==> src/rtl/button_debounce_multi_pkg.sv <==
// Shared definitions for the multi-channel button debouncer: FSM state encoding.
package button_debounce_multi_pkg;

  localparam int STATE_W = 2;

  typedef enum logic [STATE_W-1:0] {
    IDLE   = 2'b00,
    CHANGE = 2'b01
  } state_t;

endpackage

==> src/rtl/button_debounce_multi_channel.sv <==
// One debounce channel: synchroniser, debounce FSM with counter, press/release pulses
// and optional long-press detection.
module debounce_channel
  import button_debounce_multi_pkg::*;
#(
  parameter int SYNC_STAGES      = 2,
  parameter int COUNTER_LEN      = 19,
  parameter int DEBOUNCE_VALUE   = 5000,
  parameter int FAST_RELEASE     = 0,
  parameter int LONG_LEN         = 24,
  parameter int LONG_PRESS_VALUE = 0
) (
  input  logic clk,
  input  logic reset_n,
  input  logic btn,
  input  logic en,
  output logic debounce,
  output logic press,
  output logic release_pulse,
  output logic long_press,
  output logic press_next
);

  localparam logic [COUNTER_LEN-1:0] CNT_LAST = COUNTER_LEN'(DEBOUNCE_VALUE - 1);
  localparam bit FAST = (FAST_RELEASE != 0);

  logic [SYNC_STAGES-1:0] sync_p0;
  logic                   s;
  state_t                 state, state_nxt;
  logic [COUNTER_LEN-1:0] cnt, cnt_nxt;
  logic                   debounce_nxt;
  logic                   release_nxt;

  // synchroniser stage: keeps running even while the channel is disabled
  always_ff @(posedge clk or negedge reset_n) begin
    if (!reset_n) begin
      sync_p0 <= '0;
    end else begin
      sync_p0 <= {sync_p0[SYNC_STAGES-2:0], btn};
    end
  end

  assign s = sync_p0[SYNC_STAGES-1];

  // debounce stage: state register
  always_ff @(posedge clk or negedge reset_n) begin
    if (!reset_n) begin
      state         <= IDLE;
      cnt           <= '0;
      debounce      <= 1'b0;
      press         <= 1'b0;
      release_pulse <= 1'b0;
    end else begin
      state         <= state_nxt;
      cnt           <= cnt_nxt;
      debounce      <= debounce_nxt;
      press         <= press_next;
      release_pulse <= release_nxt;
    end
  end

  always_comb begin
    state_nxt = state;
    cnt_nxt   = cnt;
    if (!en) begin
      state_nxt = IDLE;
      cnt_nxt   = '0;
    end else begin
      case (state)
        IDLE: begin
          if (s != debounce && !(FAST && !s)) begin
            state_nxt = CHANGE;
            cnt_nxt   = '0;
          end
        end
        CHANGE: begin
          if (s == debounce) begin
            state_nxt = IDLE;
          end else if (cnt == CNT_LAST) begin
            state_nxt = IDLE;
            cnt_nxt   = '0;
          end else begin
            cnt_nxt = cnt + COUNTER_LEN'(1);
          end
        end
        default: begin
          state_nxt = IDLE;
          cnt_nxt   = '0;
        end
      endcase
    end
  end

  // A disabled channel drops its level silently: no release pulse is produced.
  always_comb begin
    debounce_nxt = debounce;
    press_next   = 1'b0;
    release_nxt  = 1'b0;
    if (!en) begin
      debounce_nxt = 1'b0;
    end else if (state == IDLE && FAST && !s && debounce) begin
      debounce_nxt = 1'b0;
      release_nxt  = 1'b1;
    end else if (state == CHANGE && s != debounce && cnt == CNT_LAST) begin
      debounce_nxt = s;
      press_next   = s;
      release_nxt  = !s;
    end
  end

  // long-press stage: hold counter saturates so the pulse fires once per press
  if (LONG_PRESS_VALUE > 0) begin : g_long
    localparam logic [LONG_LEN-1:0] HOLD_MAX = LONG_LEN'(LONG_PRESS_VALUE);

    logic [LONG_LEN-1:0] hold_cnt;

    function automatic logic [LONG_LEN-1:0] sat_inc(input logic [LONG_LEN-1:0] v);
      return (v == HOLD_MAX) ? v : v + LONG_LEN'(1);
    endfunction

    always_ff @(posedge clk or negedge reset_n) begin
      if (!reset_n) begin
        hold_cnt   <= '0;
        long_press <= 1'b0;
      end else if (!en || !debounce) begin
        hold_cnt   <= '0;
        long_press <= 1'b0;
      end else begin
        hold_cnt   <= sat_inc(hold_cnt);
        long_press <= (hold_cnt == HOLD_MAX - LONG_LEN'(1));
      end
    end
  end else begin : g_no_long
    assign long_press = 1'b0;
  end

endmodule

==> src/rtl/button_debounce_multi.sv <==
// N-channel button debouncer: one debounce_channel per input plus a registered any_press.
// The release pulse port is release_pulse because "release" is a reserved word.
module button_debounce_multi
  import button_debounce_multi_pkg::*;
#(
  parameter int CHANNELS         = 4,
  parameter int SYNC_STAGES      = 2,
  parameter int COUNTER_LEN      = 19,
  parameter int DEBOUNCE_VALUE   = 5000,
  parameter int FAST_RELEASE     = 0,
  parameter int LONG_LEN         = 24,
  parameter int LONG_PRESS_VALUE = 0
) (
  input  logic                clk,
  input  logic                reset_n,
  input  logic [CHANNELS-1:0] btn,
  input  logic [CHANNELS-1:0] chan_en,
  output logic [CHANNELS-1:0] debounce,
  output logic [CHANNELS-1:0] press,
  output logic [CHANNELS-1:0] release_pulse,
  output logic [CHANNELS-1:0] long_press,
  output logic                any_press
);

  if (CHANNELS < 1) begin : g_bad_channels
    $error("CHANNELS must be >= 1");
  end
  if (SYNC_STAGES < 2) begin : g_bad_sync
    $error("SYNC_STAGES must be >= 2");
  end
  if (DEBOUNCE_VALUE < 1 || longint'(DEBOUNCE_VALUE) >= (longint'(1) << COUNTER_LEN)) begin : g_bad_deb
    $error("DEBOUNCE_VALUE must be in 1..2^COUNTER_LEN-1");
  end
  if (LONG_PRESS_VALUE < 0 || longint'(LONG_PRESS_VALUE) >= (longint'(1) << LONG_LEN)) begin : g_bad_long
    $error("LONG_PRESS_VALUE must be in 0..2^LONG_LEN-1");
  end

  logic [CHANNELS-1:0] press_next;

  for (genvar i = 0; i < CHANNELS; i++) begin : g_chan
    debounce_channel #(
      .SYNC_STAGES     (SYNC_STAGES),
      .COUNTER_LEN     (COUNTER_LEN),
      .DEBOUNCE_VALUE  (DEBOUNCE_VALUE),
      .FAST_RELEASE    (FAST_RELEASE),
      .LONG_LEN        (LONG_LEN),
      .LONG_PRESS_VALUE(LONG_PRESS_VALUE)
    ) u_chan (
      .clk          (clk),
      .reset_n      (reset_n),
      .btn          (btn[i]),
      .en           (chan_en[i]),
      .debounce     (debounce[i]),
      .press        (press[i]),
      .release_pulse(release_pulse[i]),
      .long_press   (long_press[i]),
      .press_next   (press_next[i])
    );
  end

  // summary stage: built from next-cycle press so it lines up with press
  always_ff @(posedge clk or negedge reset_n) begin
    if (!reset_n) begin
      any_press <= 1'b0;
    end else begin
      any_press <= |press_next;
    end
  end

endmodule

==> config.mk <==
export PLATFORM = asap7
export DESIGN_NAME = button_debounce_multi
export DESIGN_NICKNAME = d
export VERILOG_FILES = /design/src/rtl/button_debounce_multi_pkg.sv /design/src/rtl/button_debounce_multi_channel.sv /design/src/rtl/button_debounce_multi.sv
export SDC_FILE = /design/constraint.sdc
export NUM_CORES = 1
export LEC_CHECK = 0
export ABC_AREA = 0
export BUFFER_PORTS_ARGS = -buffer_cell BUFx4_ASAP7_75t_R
export CORE_AREA = 3 3 21.8 22
export CORNER = TC
export DETAILED_ROUTE_END_ITERATION = 6
export DIE_AREA = 0 0 24.8 25
export MAX_ROUTING_LAYER = M5
export SLEW_MARGIN = 20
export SYNTH_ARGS = -nofsm -noshare
export SYNTH_HDL_FRONTEND = slang
export SYNTH_HIERARCHICAL = 1
export SYNTH_MINIMUM_KEEP_SIZE = 0
export SYNTH_SLANG_ARGS = --single-unit
==> constraint.sdc <==
# times in ps, capacitances in fF
create_clock -name clk -period 270 [get_ports clk]
set_input_delay 54 -clock clk [delete_from_list [all_inputs] [get_ports clk]]
set_output_delay 54 -clock clk [all_outputs]
set_load 2 [all_outputs]
==> summary.txt, run 1 <==
Run status
  – Status: complete, but fails checks
  – Failing checks: negative setup slack

Worst setup path
  – Crit path required time: around 320 ps
  – Worst setup SP type: register
  – Worst path max stage delay: 65 ps
  – Most frequent cell on the critical path: OR4x1
  – Crit. End Element: register
  – Worst Path Arrival: between 300 and 400 ps
  – Kind of critical path: reg2reg
  – Critical path's slowest cell: DFFASRHQNx1
  – Critical-path cell list: OR5x1 -> OR3x2 -> OR4x1 -> OR4x1 -> AOI221x1
  – Reg2reg setup slack: -1 ps
  – Critical path peak fanout: 3

Die
  – Row count: just under 70
  – Die width: 24.8 um
  – Core ar.: about 350 um2
  – Starting Density: about a quarter
  – IO Pins: 27
  – Die Span Y: about 25 um
  – Die Area: ~620 um2

Detailed routing
  – Top sig layer: M5
  – Drt wl/cell: roughly 1.9 um
  – Routed wl M3: slightly below 900 um
  – DRT Pass-1 Iters: 6
  – WL final: between 1.5 and 2 mm
  – Post-route ant nets: 0
  – Routed vias/inst: 6.64
  – DR WL M4: approximately 160 um
  – Vias: 6364
  – DRC Markers: 0
  – DRT iter0 DRCs: roughly 180
  – WL M2: roughly 700 um

Clocking
  – Clk Latency, worst-skew pair: between 60 and 70 ps
  – Clk slew on worst S/H paths: 31 ps
  – H-tree Lvls: 3
  – CTS sink count: 101
  – Total CTS buffers: 9
  – Clock tree from TritonCTS: done
  – CTS max path bufs: 2
  – Root Buffer: BUFx4

Cells and area
  – Design area: approximately 110 um2
  – Multi-input gate area: 41.8 um2
  – Nets: 825
  – Fillers: ~1600
  – Synthesis-to-layout area growth: 23.7%
  – Sequential Area: 38.3 um2
  – Share of cells above drive strength 1: a little under two fifths
  – Antenna fix cells: 0

Placement
  – Port Buffers: 22
  – DP HPWL: ~1.3 mm
  – Final GP Congestion: a little over 0.6
  – Post-DP Area: 103 um2
  – Post-placement setup slack: -6.49 ps

STA
  – Max frequency: roughly 3700 MHz
  – Slew @ Worst Pin: around 110 ps
  – Final Critical Period: 271 ps
  – Max-slew violations: 0
  – Hold WS: around 5.0 ps
  – # setup viols final: 2
  – Final Hold Fails: 0
  – RSZ-0062 raised after global routing: true
  – Final period utilization: 100%
  – Worst Slack Setup Final: -1.24 ps
  – Relative slew margins: between 60% and 70%
  – Worst Clk Skew: around 5.7 ps

Synth
  – Seq cells post-synth: around 100
  – Adder-Cell Fraction of Synth Area: 0%
  – Syn_area_per_cell: between 0.1 and 0.15 um2
  – Distinct cells, synth: 36
  – Compound-cell area share of the yosys netlist: ~14%
  – Syn Inst Count: 595
  – Synthesized cell area: 86.5 um2
  – Synth async-reset ratio: between 90% and 100%
  – Synth Flop Type: DFFASRHQNx1
  – Xor and xnor area share after synthesis: approximately 3.5%
  – Largest family of logic cells by synthesized area: simple AND/OR/NAND/NOR gates
  – Post-synthesis simple-gate area fraction: a little under a third
  – Number of warnings issued by yosys: 36
  – Sequential area share after synthesis: ~44%

Flow run
  – # Max-Cap Violations: 0

Global route
  – First-pass GRT wire length: 2.81 mm
  – Number of global-route vias before repair: between 5000 and 6000
  – Gr usage total: under 10%
  – Largest net degree at the start of global routing: 38
  – Global route total overflow: 0

Power and ir drop
  – Peak VDD IR: roughly 2.2 mV
  – PwrDens: about 5500 mW/mm2
  – Pleak: between 80 and 90 nW

Min path
  – Hold Path Class: in2reg
stage by stage:
step                std cells  setup TNS [ps]  utilization (%)  total power [mW]
finish                    958           -1.32             30.7             0.586
global route              958           -24.5             30.7             0.608
detailed placement        913           -6.49             29.4             0.324
floorplan                 691           -70.7                -             0.304
global placement          913           -6.16             29.4             0.324
CTS                       934               0             30.1             0.588
flip-flops by register name (all words and copies together), names as in the netlist:
| signal | count |
|---|---|
| any_press | 1 |
| g_chan.u_chan/cnt | 76 |
| g_chan.u_chan/sync_p0 | 8 |
| g_chan.u_chan/release_pulse | 4 |
| g_chan.u_chan/press | 4 |
| g_chan.u_chan/state | 4 |
| g_chan.u_chan/debounce | 4 |
cell type report:
class,instances,share of cell area (%)
sequential,101,35.8
tie,105,4.29
tap,138,3.76
clock inverter,3,0.300
inverter,79,3.24
multi-input combinational,379,39.1
clock buffer,13,1.44
timing repair buffer,140,12.1
report_power, final:
group | switching (mW) | internal [mW]
registers | 0.00272 | 0.252
logic | 0.0432 | 0.0219
clock network | 0.155 | 0.112
total | 0.200 | 0.385
critical path, delay by kind of cell, from the launching register on:
family	cells	cell delay (ps)
and+or+nand+nor	4	173
DFF	1	65
AOI/OAI and AO/OA	1	17
repair_timing:
| item | CTS | global route |
|---|---|---|
| hold buffers | 5 | 2 |
| pin swaps | 2 | 10 |
| setup buffers | 0 | 21 |
| gates resized for setup | 0 | 3 |
| endpoints found under the hold margin | 19 | 2 |
| setup endpoints to repair | 3 | 31 |
| gates cloned | 0 | 1 |
cells in the mapped netlist, types with 7 or more instances:
library cell	n	area, um2
AND4x2	35	4.08
BUFx6f	7	1.02
OAI21x1	25	2.92
OR4x1	29	2.96
OA211x2	9	1.05
XNOR2x2	14	2.25
OR2x2	29	2.54
BUFx3	10	0.875
NOR2x1	19	1.66
DFFASRHQNx1	101	38.3
BUFx2	10	0.729
AND3x1	21	1.84
NAND2x1	13	1.14
AO21x1	22	1.92
AND4x1	34	3.47
AND2x2	18	1.57
OR3x1	22	1.92
AO31x2	10	2.33
AND3x2	7	0.714
INVx1	79	3.46
OA21x2	14	1.43
OR5x1	13	1.52
cells by family after synthesis:
kind of cell | after synthesis
simple gates | 262
buf+inv | 106
flops | 101
compound gates | 98
xor+xnor | 19
other cells | 9
path summary, 6_finish.rpt:
path,startpoint,end,cells after the start
max in group asynchronous,reset_n,g_chan[2].u_chan/cnt[0]$_DFFE_PN0P_,3
min,btn[1],g_chan[1].u_chan/sync_p0[0]$_DFF_PN0_,2
min reg2reg,g_chan[0].u_chan/sync_p0[0]$_DFF_PN0_,g_chan[0].u_chan/sync_p0[1]$_DFF_PN0_,1
min in group asynchronous,reset_n,g_chan[0].u_chan/cnt[0]$_DFFE_PN0P_,2
max,g_chan[3].u_chan/cnt[10]$_DFFE_PN0P_,g_chan[3].u_chan/cnt[16]$_DFFE_PN0P_,5
max reg2reg,g_chan[3].u_chan/cnt[10]$_DFFE_PN0P_,g_chan[3].u_chan/cnt[16]$_DFFE_PN0P_,5
cell usage in the layout, fill, tap and decap left out, types with 6 or more instances in the layout:
cell,synthesis,final
BUFx6f,7,9
INVx1,79,78
OAI21x1,25,25
BUFx2,10,9
AND3x2,7,8
OR2x2,29,29
OA21x2,14,14
AO21x1,22,21
AND4x2,35,35
AO31x2,10,10
NOR2x1,19,19
TIEHIx1,5,101
OA211x2,9,9
OR4x1,29,29
DFFASRHQNx1,101,101
OR4x2,6,6
BUFx3,10,101
NAND2x1,13,12
AND4x1,34,34
AND2x2,18,18
AND3x1,21,20
NOR3x1,6,6
XNOR2x2,14,14
AOI21x1,6,6
OR3x1,22,22
OR5x1,13,13
BUFx4,0,31
AOI211x1,6,6
per-layer routing:
metal	global-route usage (%)	vias up
M5	0.578	0
M4	1.40	22
M3	6.86	267
M7	-	-
M2	7.71	3620
M1	-	2455
M6	-	0
No activity file was read; power rests on OpenSTA's default activity.
==> run 2: changes to the inputs <==
--- a/config.mk
+++ b/config.mk
@@ -7,11 +7,12 @@
 export LEC_CHECK = 0
 export ABC_AREA = 0
 export BUFFER_PORTS_ARGS = -buffer_cell BUFx4_ASAP7_75t_R
-export CORE_AREA = 3 3 21.8 22
+export CORE_AREA = 1 1 13.9 14.1
 export CORNER = TC
 export DETAILED_ROUTE_END_ITERATION = 6
-export DIE_AREA = 0 0 24.8 25
+export DIE_AREA = 0 0 14.9 15.1
 export MAX_ROUTING_LAYER = M5
+export PLACE_DENSITY = 0.74
 export SLEW_MARGIN = 20
 export SYNTH_ARGS = -nofsm -noshare
 export SYNTH_HDL_FRONTEND = slang
==> run 2 against run 1 <==
The run still ends with negative setup slack unresolved. Clock power decreased by 21%. Power decreased by 10%. Die area decreased by 64%. Count of clock-buffer cells in the layout decreased by 2. First-iteration DRC count decreased by 22%. Register-to-register slack got worse by 7 ps. Global-route usage increased by 7.3 points. Sequential power about the same. Critical path depth unchanged. Worst setup slack got worse by 6.9 ps. Worst hold slack improved by 4.3 ps. Final cell count decreased by 6.8%. Critical path type unchanged.
==> summary.txt, run 2 (synthesis results as in run 1) <==
Die
  – Starting Density: 51.9% (was 24.8%)
  – Row count: 48 (was 69)
  – IO Pins: 27 (unchanged)
  – Core ar.: 167 um2 (was 349 um2)
  – Die Area: 225 um2 (was 620 um2)
  – Die Span Y: 15.1 um (was 25 um)
  – Die width: 14.9 um (was 24.8 um)

Cells and area
  – Max reg flops: 76 (unchanged)
  – Nets: 805 (was 825)
  – Largest Register: g_chan.u_chan/cnt (unchanged)
  – Most frequent cells in the layout: DFFASRHQNx1, TIEHIx1, BUFx3, INVx1, AND4x2 (unchanged)
  – Biggest regs: g_chan.u_chan/cnt: 76 flops, g_chan.u_chan/sync_p0: 8 flops (unchanged)
  – Share of cells above drive strength 1: 36.0% (was 38.0%)
  – Antenna fix cells: 0 (unchanged)
  – Synthesis-to-layout area growth: 19.8% (was 23.7%)
  – Fillers: 811 (was 1589)
  – Final non-filler cell total: 893 (was 958)

Detailed routing
  – WL M2: 599 um (was 719 um)
  – Routed wl M3: 885 um (was 874 um)
  – Vias: 6442 (was 6364)
  – Routed vias/inst: 7.21 (was 6.64)
  – DRC Markers: 0 (unchanged)
  – Drt wl/cell: 1.85 um (about the same)
  – WL final: 1.65 mm (was 1.77 mm)
  – DRT Pass-1 Iters: 4 (was 6)
  – Post-route ant nets: 0 (unchanged)
  – DR WL M4: 147 um (was 155 um)
  – DRT iter0 DRCs: 140 (was 179)

STA
  – Max frequency: 3600 MHz (was 3690 MHz)
  – Slew @ Worst Pin: 96.3 ps (was 108 ps)
  – Max-slew violations: 0 (unchanged)
  – Worst Slack Setup Final: -8.15 ps (was -1.24 ps)
  – # setup viols final: 2 (unchanged)
  – Final period utilization: 103% (was 100%)
  – Final Hold Fails: 0 (unchanged)
  – Worst Clk Skew: 4.99 ps (was 5.67 ps)
  – Final Critical Period: 278 ps (was 271 ps)
  – Relative slew margins: 69.9% (was 66.3%)
  – RSZ-0062 raised after global routing: true (unchanged)

Clocking
  – Clock tree from TritonCTS: done (unchanged)
  – Total CTS buffers: 9 (unchanged)
  – CTS max path bufs: 2 (unchanged)
  – Root Buffer: BUFx4 (unchanged)
  – CTS sink count: 101 (unchanged)
  – Clk Latency, worst-skew pair: 67 ps (was 69 ps)
  – Clk slew on worst S/H paths: 29 ps (was 31 ps)
  – H-tree Lvls: 3 (unchanged)

Global route
  – Gr usage total: 11.7% (was 4.44%)
  – Global route total overflow: 0 (unchanged)
  – Number of global-route vias before repair: 5789 (was 5647)
  – First-pass GRT wire length: 2.69 mm (was 2.81 mm)
  – Largest net degree at the start of global routing: 42 (was 38)

Min path
  – Hold path endpoint: g_chan[1].u_chan/sync_p0[0]$_DFF_PN0_ (unchanged)
  – Hold Path Class: in2reg (unchanged)
  – Worst Hold Path Cells: 2 (unchanged)
  – Min-Delay Startpoint: btn[1] (unchanged)

Placement
  – Placed insts: 860 (was 913)
  – Final GP Congestion: 0.674 (was 0.607)
  – Post-placement setup slack: -14.2 ps (was -6.49 ps)
  – DP HPWL: 1.21 mm (was 1.33 mm)
  – Port Buffers: 22 (unchanged)

Worst setup path
  – CP delay by family, top: simple AND/OR/NAND/NOR gates (unchanged)
  – Critical path peak fanout: 3 (unchanged)
  – Kind of critical path: reg2reg (unchanged)
  – Critical path's slowest cell: DFFASRHQNx1 (unchanged)
  – Worst R2R Path Depth: 5 (unchanged)
  – Crit. End Element: register (unchanged)
  – Worst Path Arrival: 329 ps (was 325 ps)
  – Reg2reg setup slack: -8 ps (was -1 ps)
  – Worst path max stage delay: 65 ps (about the same)
  – Crit path required time: 321 ps (was 323 ps)
  – Worst r2r dst: g_chan[3].u_chan/cnt[16]$_DFFE_PN0P_ (unchanged)
  – CP bufs+invs: 0 (unchanged)
  – Most frequent cell on the critical path: OR4x1 (unchanged)
  – Worst R2R Start: g_chan[3].u_chan/cnt[9]$_DFFE_PN0P_ (was g_chan[3].u_chan/cnt[10]$_DFFE_PN0P_)
  – Worst setup SP type: register (unchanged)
  – Critical-path cell list: OR5x1 -> OR3x2 -> OR4x1 -> OR4x1 -> AOI221x1 (unchanged)

Run status
  – Status: complete, but fails checks (unchanged)
  – Failing checks: negative setup slack (unchanged)

Power and ir drop
  – PwrDens: 5090 mW/mm2 (was 5470 mW/mm2)
  – Pleak: 85.7 nW (was 89.9 nW)
  – Peak VDD IR: 1.96 mV (was 2.23 mV)

Flow run
  – # Max-Cap Violations: 0 (unchanged)
[run 2: final cells by class]
| class | instances | area, um2 | area share, % |
|---|---|---|---|
| inverters | 79 | 3.46 | 3.33 |
| repair buffers | 119 | 11.1 | 10.7 |
| well taps | 96 | 2.80 | 2.70 |
| clock inverters | 2 | 0.160 | 0.155 |
| multi-input cells | 380 | 42.2 | 40.7 |
| tie cells | 105 | 4.59 | 4.43 |
| flip-flops and latches | 101 | 38.3 | 36.9 |
| clock buffers | 11 | 1.06 | 1.03 |
[run 2: where the power goes]
group	internal, mW	switching [mW]	total, mW
Combinational	0.0194	0.0426	0.0621
Sequential	0.252	0.00261	0.255
Clock	0.0711	0.139	0.210
Total	0.343	0.184	0.527
[run 2: worst reg2reg max path, stage delays in order (launching register included)]
cell and delay [ps]:
DFFASRHQNx1 65, OR5x1 52, OR3x2 36, OR4x1 47, OR4x1 45, AOI221x1 17
[run 2: how the worst max path moves through the flow]
stage                                              start                                    to  slack, ps  cells past startpoint
floorplan           g_chan[3].u_chan/cnt[10]$_DFFE_PN0P_  g_chan[3].u_chan/cnt[16]$_DFFE_PN0P_        -30                      6
global placement     g_chan[3].u_chan/cnt[1]$_DFFE_PN0P_  g_chan[3].u_chan/cnt[16]$_DFFE_PN0P_        -11                      5
detailed placement   g_chan[3].u_chan/cnt[1]$_DFFE_PN0P_  g_chan[3].u_chan/cnt[16]$_DFFE_PN0P_        -14                      5
CTS                  g_chan[3].u_chan/cnt[7]$_DFFE_PN0P_  g_chan[3].u_chan/cnt[16]$_DFFE_PN0P_         -7                      5
global route         g_chan[3].u_chan/cnt[7]$_DFFE_PN0P_  g_chan[3].u_chan/cnt[16]$_DFFE_PN0P_        -14                      5
finish               g_chan[3].u_chan/cnt[9]$_DFFE_PN0P_  g_chan[3].u_chan/cnt[16]$_DFFE_PN0P_         -8                      5
[run 2: stage by stage]
step | instance area, um2 | setup TNS [ps] | power (mW) | utilization, % | hold WS [ps]
3_5_place_dp | 100 | -17.5 | 0.322 | 60.3 | 47.7
6_report | 104 | -12.5 | 0.527 | 62.2 | 9.32
4_1_cts | 102 | -7.18 | 0.529 | 61.3 | 6.77
5_1_grt | 104 | -32.8 | 0.547 | 62.2 | 3.26
2_1_floorplan | 90.8 | -70.7 | 0.304 | - | 32.8
3_3_place_gp | 100 | -11.5 | 0.321 | 60.3 | 46.8
[run 2: repair_timing]
item | in CTS | in global routing
endpoints found under the setup margin | 4 | 18
gates resized for setup | 0 | 2
hold endpoints to repair | 8 | 0
hold buffers | 5 | 0
gates cloned | 0 | 1
pin swaps | 2 | 11
setup buffers | 1 | 13
[run 2: routing by layer]
metal | global-route usage, % | part of all wire [%] | vias to the layer above
M1 | - | - | 2415
M2 | 20.5 | 36 | 3614
M3 | 19.3 | 54 | 387
M4 | 2.41 | 8.9 | 26
M5 | 1.41 | 1.1 | 0
M6 | - | 0 | 0
M7 | - | 0 | -
==> run 3: changes to the inputs <==
--- a/config.mk
+++ b/config.mk
@@ -11,8 +11,7 @@
 export CORNER = TC
 export DETAILED_ROUTE_END_ITERATION = 6
 export DIE_AREA = 0 0 14.9 15.1
-export MAX_ROUTING_LAYER = M5
-export PLACE_DENSITY = 0.74
+export PLACE_DENSITY_LB_ADDON = 0.1
 export SLEW_MARGIN = 20
 export SYNTH_ARGS = -nofsm -noshare
 export SYNTH_HDL_FRONTEND = slang
==> run 3 against run 2 <==
The run still ends with negative setup slack unresolved. Worst setup slack improved by 0.64 ps. Sequential cell count unchanged. Sequential power about the same. Maximum frequency up 0.23%. Design area is 1.4% higher. Clock skew up 1.0 ps. Combinational power rose by 0.6%. Routed wire length fell by 2.3%. Sequential share of layout area decreased by 0.51 points. Global-route usage decreased by 2.9 points. Critical endpoint unchanged.
==> summary.txt, run 3 (synthesis results as in run 1) <==
Worst setup path
  – Worst setup SP type: register (unchanged)
  – Most frequent cell on the critical path: OR4x1 (unchanged)
  – Kind of critical path: reg2reg (unchanged)
  – Worst path max stage delay: 69 ps (was 65 ps)
  – Worst Path Arrival: 324 ps (was 329 ps)
  – CP bufs+invs: 0 (unchanged)
  – Reg2reg setup slack: -8 ps (about the same)
  – Critical-path cell list: OR5x1 -> OR3x2 -> OR4x1 -> OR4x1 -> AOI221x1 (unchanged)
  – Critical path peak fanout: 3 (unchanged)
  – Crit. End Element: register (unchanged)
  – Crit path required time: 316 ps (was 321 ps)
  – Critical path's slowest cell: DFFASRHQNx1 (unchanged)
  – CP delay by family, top: simple AND/OR/NAND/NOR gates (unchanged)

Cells and area
  – Final non-filler cell total: 905 (was 893)
  – Most frequent cells in the layout: DFFASRHQNx1, TIEHIx1, BUFx3, INVx1, AND4x2 (unchanged)
  – Largest Register: g_chan.u_chan/cnt (unchanged)
  – Nets: 814 (was 805)
  – Max reg flops: 76 (unchanged)
  – Final core utilization: 63.1% (was 62.2%)
  – Biggest regs: g_chan.u_chan/cnt: 76 flops, g_chan.u_chan/sync_p0: 8 flops (unchanged)
  – Share of cells above drive strength 1: 37.2% (was 36.0%)
  – Design area: 105 um2 (was 104 um2)
  – Antenna fix cells: 0 (unchanged)
  – Synthesis-to-layout area growth: 21.5% (was 19.8%)

Clocking
  – Clock tree from TritonCTS: done (unchanged)
  – CTS sink count: 101 (unchanged)
  – Root Buffer: BUFx4 (unchanged)
  – H-tree Lvls: 3 (unchanged)
  – CTS max path bufs: 2 (unchanged)
  – Clk Latency, worst-skew pair: 68 ps (was 67 ps)
  – Clk slew on worst S/H paths: 31 ps (was 29 ps)
  – Total CTS buffers: 9 (unchanged)

Detailed routing
  – DRT Pass-1 Iters: 3 (was 4)
  – Vias: 6259 (was 6442)
  – DRT iter0 DRCs: 144 (was 140)
  – DRC Markers: 0 (unchanged)
  – Post-route ant nets: 0 (unchanged)
  – WL final: 1.61 mm (was 1.65 mm)
  – Routed vias/inst: 6.92 (was 7.21)
  – Drt wl/cell: 1.78 um (was 1.85 um)

Power and ir drop
  – Pleak: 88.3 nW (was 85.7 nW)
  – PwrDens: 5530 mW/mm2 (was 5090 mW/mm2)
  – Peak VDD IR: 2.18 mV (was 1.96 mV)
  – Total Power: 0.582 mW (was 0.527 mW)

Placement
  – Placed insts: 865 (was 860)
  – Port Buffers: 22 (unchanged)
  – Final GP Congestion: 0.545 (was 0.674)
  – Post-DP Area: 101 um2 (was 100 um2)
  – DP HPWL: 1.19 mm (was 1.21 mm)

STA
  – Relative slew margins: 70.5% (was 69.9%)
  – Slew @ Worst Pin: 94.4 ps (was 96.3 ps)
  – RSZ-0062 raised after global routing: true (unchanged)
  – Max-slew violations: 0 (unchanged)
  – Final Critical Period: 278 ps (about the same)
  – Total negative slack: -9.98 ps (was -12.5 ps)
  – Worst Clk Skew: 5.99 ps (was 4.99 ps)
  – Final Hold Fails: 0 (unchanged)
  – Final period utilization: 103% (about the same)
  – Worst Slack Setup Final: -7.51 ps (was -8.15 ps)
  – Max frequency: 3600 MHz (about the same)
  – # setup viols final: 3 (was 2)

Die
  – Row count: 48 (unchanged)
  – Core ar.: 167 um2 (unchanged)
  – Starting Density: 51.9% (unchanged)
  – Die Area: 225 um2 (unchanged)
  – Die width: 14.9 um (unchanged)
  – IO Pins: 27 (unchanged)
  – Die Span Y: 15.1 um (unchanged)

Global route
  – Largest net degree at the start of global routing: 42 (unchanged)
  – Gr usage total: 8.79% (was 11.7%)
  – First-pass GRT wire length: 2.64 mm (was 2.69 mm)
  – Global route total overflow: 0 (unchanged)
  – Number of global-route vias before repair: 5623 (was 5789)

Min path
  – Hold Path Class: in2reg (unchanged)

Flow run
  – # Max-Cap Violations: 0 (unchanged)

Run status
  – Failing checks: negative setup slack (unchanged)
  – Status: complete, but fails checks (unchanged)
[run 3: cell types whose count changed in the layout (fill, tap and decap cells not counted), moves of 2 or more]
cell	change
BUFx3	+10
INVx3	+3
BUFx10	+2
BUFx2	-2
[run 3: area by class of cell]
cell class	count	area (um2)
clock inverter	4	0.335
sequential	101	38.3
fill	883	61.5
tap	96	2.80
timing repair buffer	128	11.9
tie	105	4.59
inverter	79	3.48
clock buffer	12	1.50
multi-input combinational	380	42.2
[run 3: metrics by stage]
stage                     setup slack, ps  hold WS [ps]
final                               -7.51          6.97
after global routing                -12.6         0.183
after CTS                           -2.77          4.97
after detailed placement            -7.06          48.5
after floorplan                     -30.1          32.8
after global placement              -5.73          47.5
[run 3: final timing paths]
path / startpoint / endpoint / cells past startpoint
max in group asynchronous: reset_n / g_chan[0].u_chan/cnt[8]$_DFFE_PN0P_ / 3
min in group asynchronous: reset_n / g_chan[2].u_chan/cnt[14]$_DFFE_PN0P_ / 2
max: g_chan[3].u_chan/cnt[7]$_DFFE_PN0P_ / g_chan[3].u_chan/cnt[16]$_DFFE_PN0P_ / 5
max reg2reg: g_chan[3].u_chan/cnt[7]$_DFFE_PN0P_ / g_chan[3].u_chan/cnt[16]$_DFFE_PN0P_ / 5
min: btn[3] / g_chan[3].u_chan/sync_p0[0]$_DFF_PN0_ / 2
min reg2reg: g_chan[0].u_chan/sync_p0[0]$_DFF_PN0_ / g_chan[0].u_chan/sync_p0[1]$_DFF_PN0_ / 1
[run 3: report_power, final]
group	total, mW	leakage (nW)	internal [mW]	switching [mW]
clock	0.264	2.31	0.111	0.153
combinational	0.0625	71.5	0.0202	0.0422
sequential	0.255	14.6	0.252	0.00277
[run 3: per-layer routing]
metal	GRT usage, %	up-vias	wire (um)
M3	18.0	275	824
M7	0	-	0
M2	20.9	3523	644
M5	2.11	0	24
M4	1.89	25	120
M1	-	2436	-
M6	0	0	0
[run 3: repair_timing]
item,4_1_cts,5_1_grt
hold buffers,5,0
setup buffers,2,16
cloned,0,1
setup endpoints to repair,3,21
pin swaps,3,11
hold endpoints to repair,19,0
resized for setup,2,4
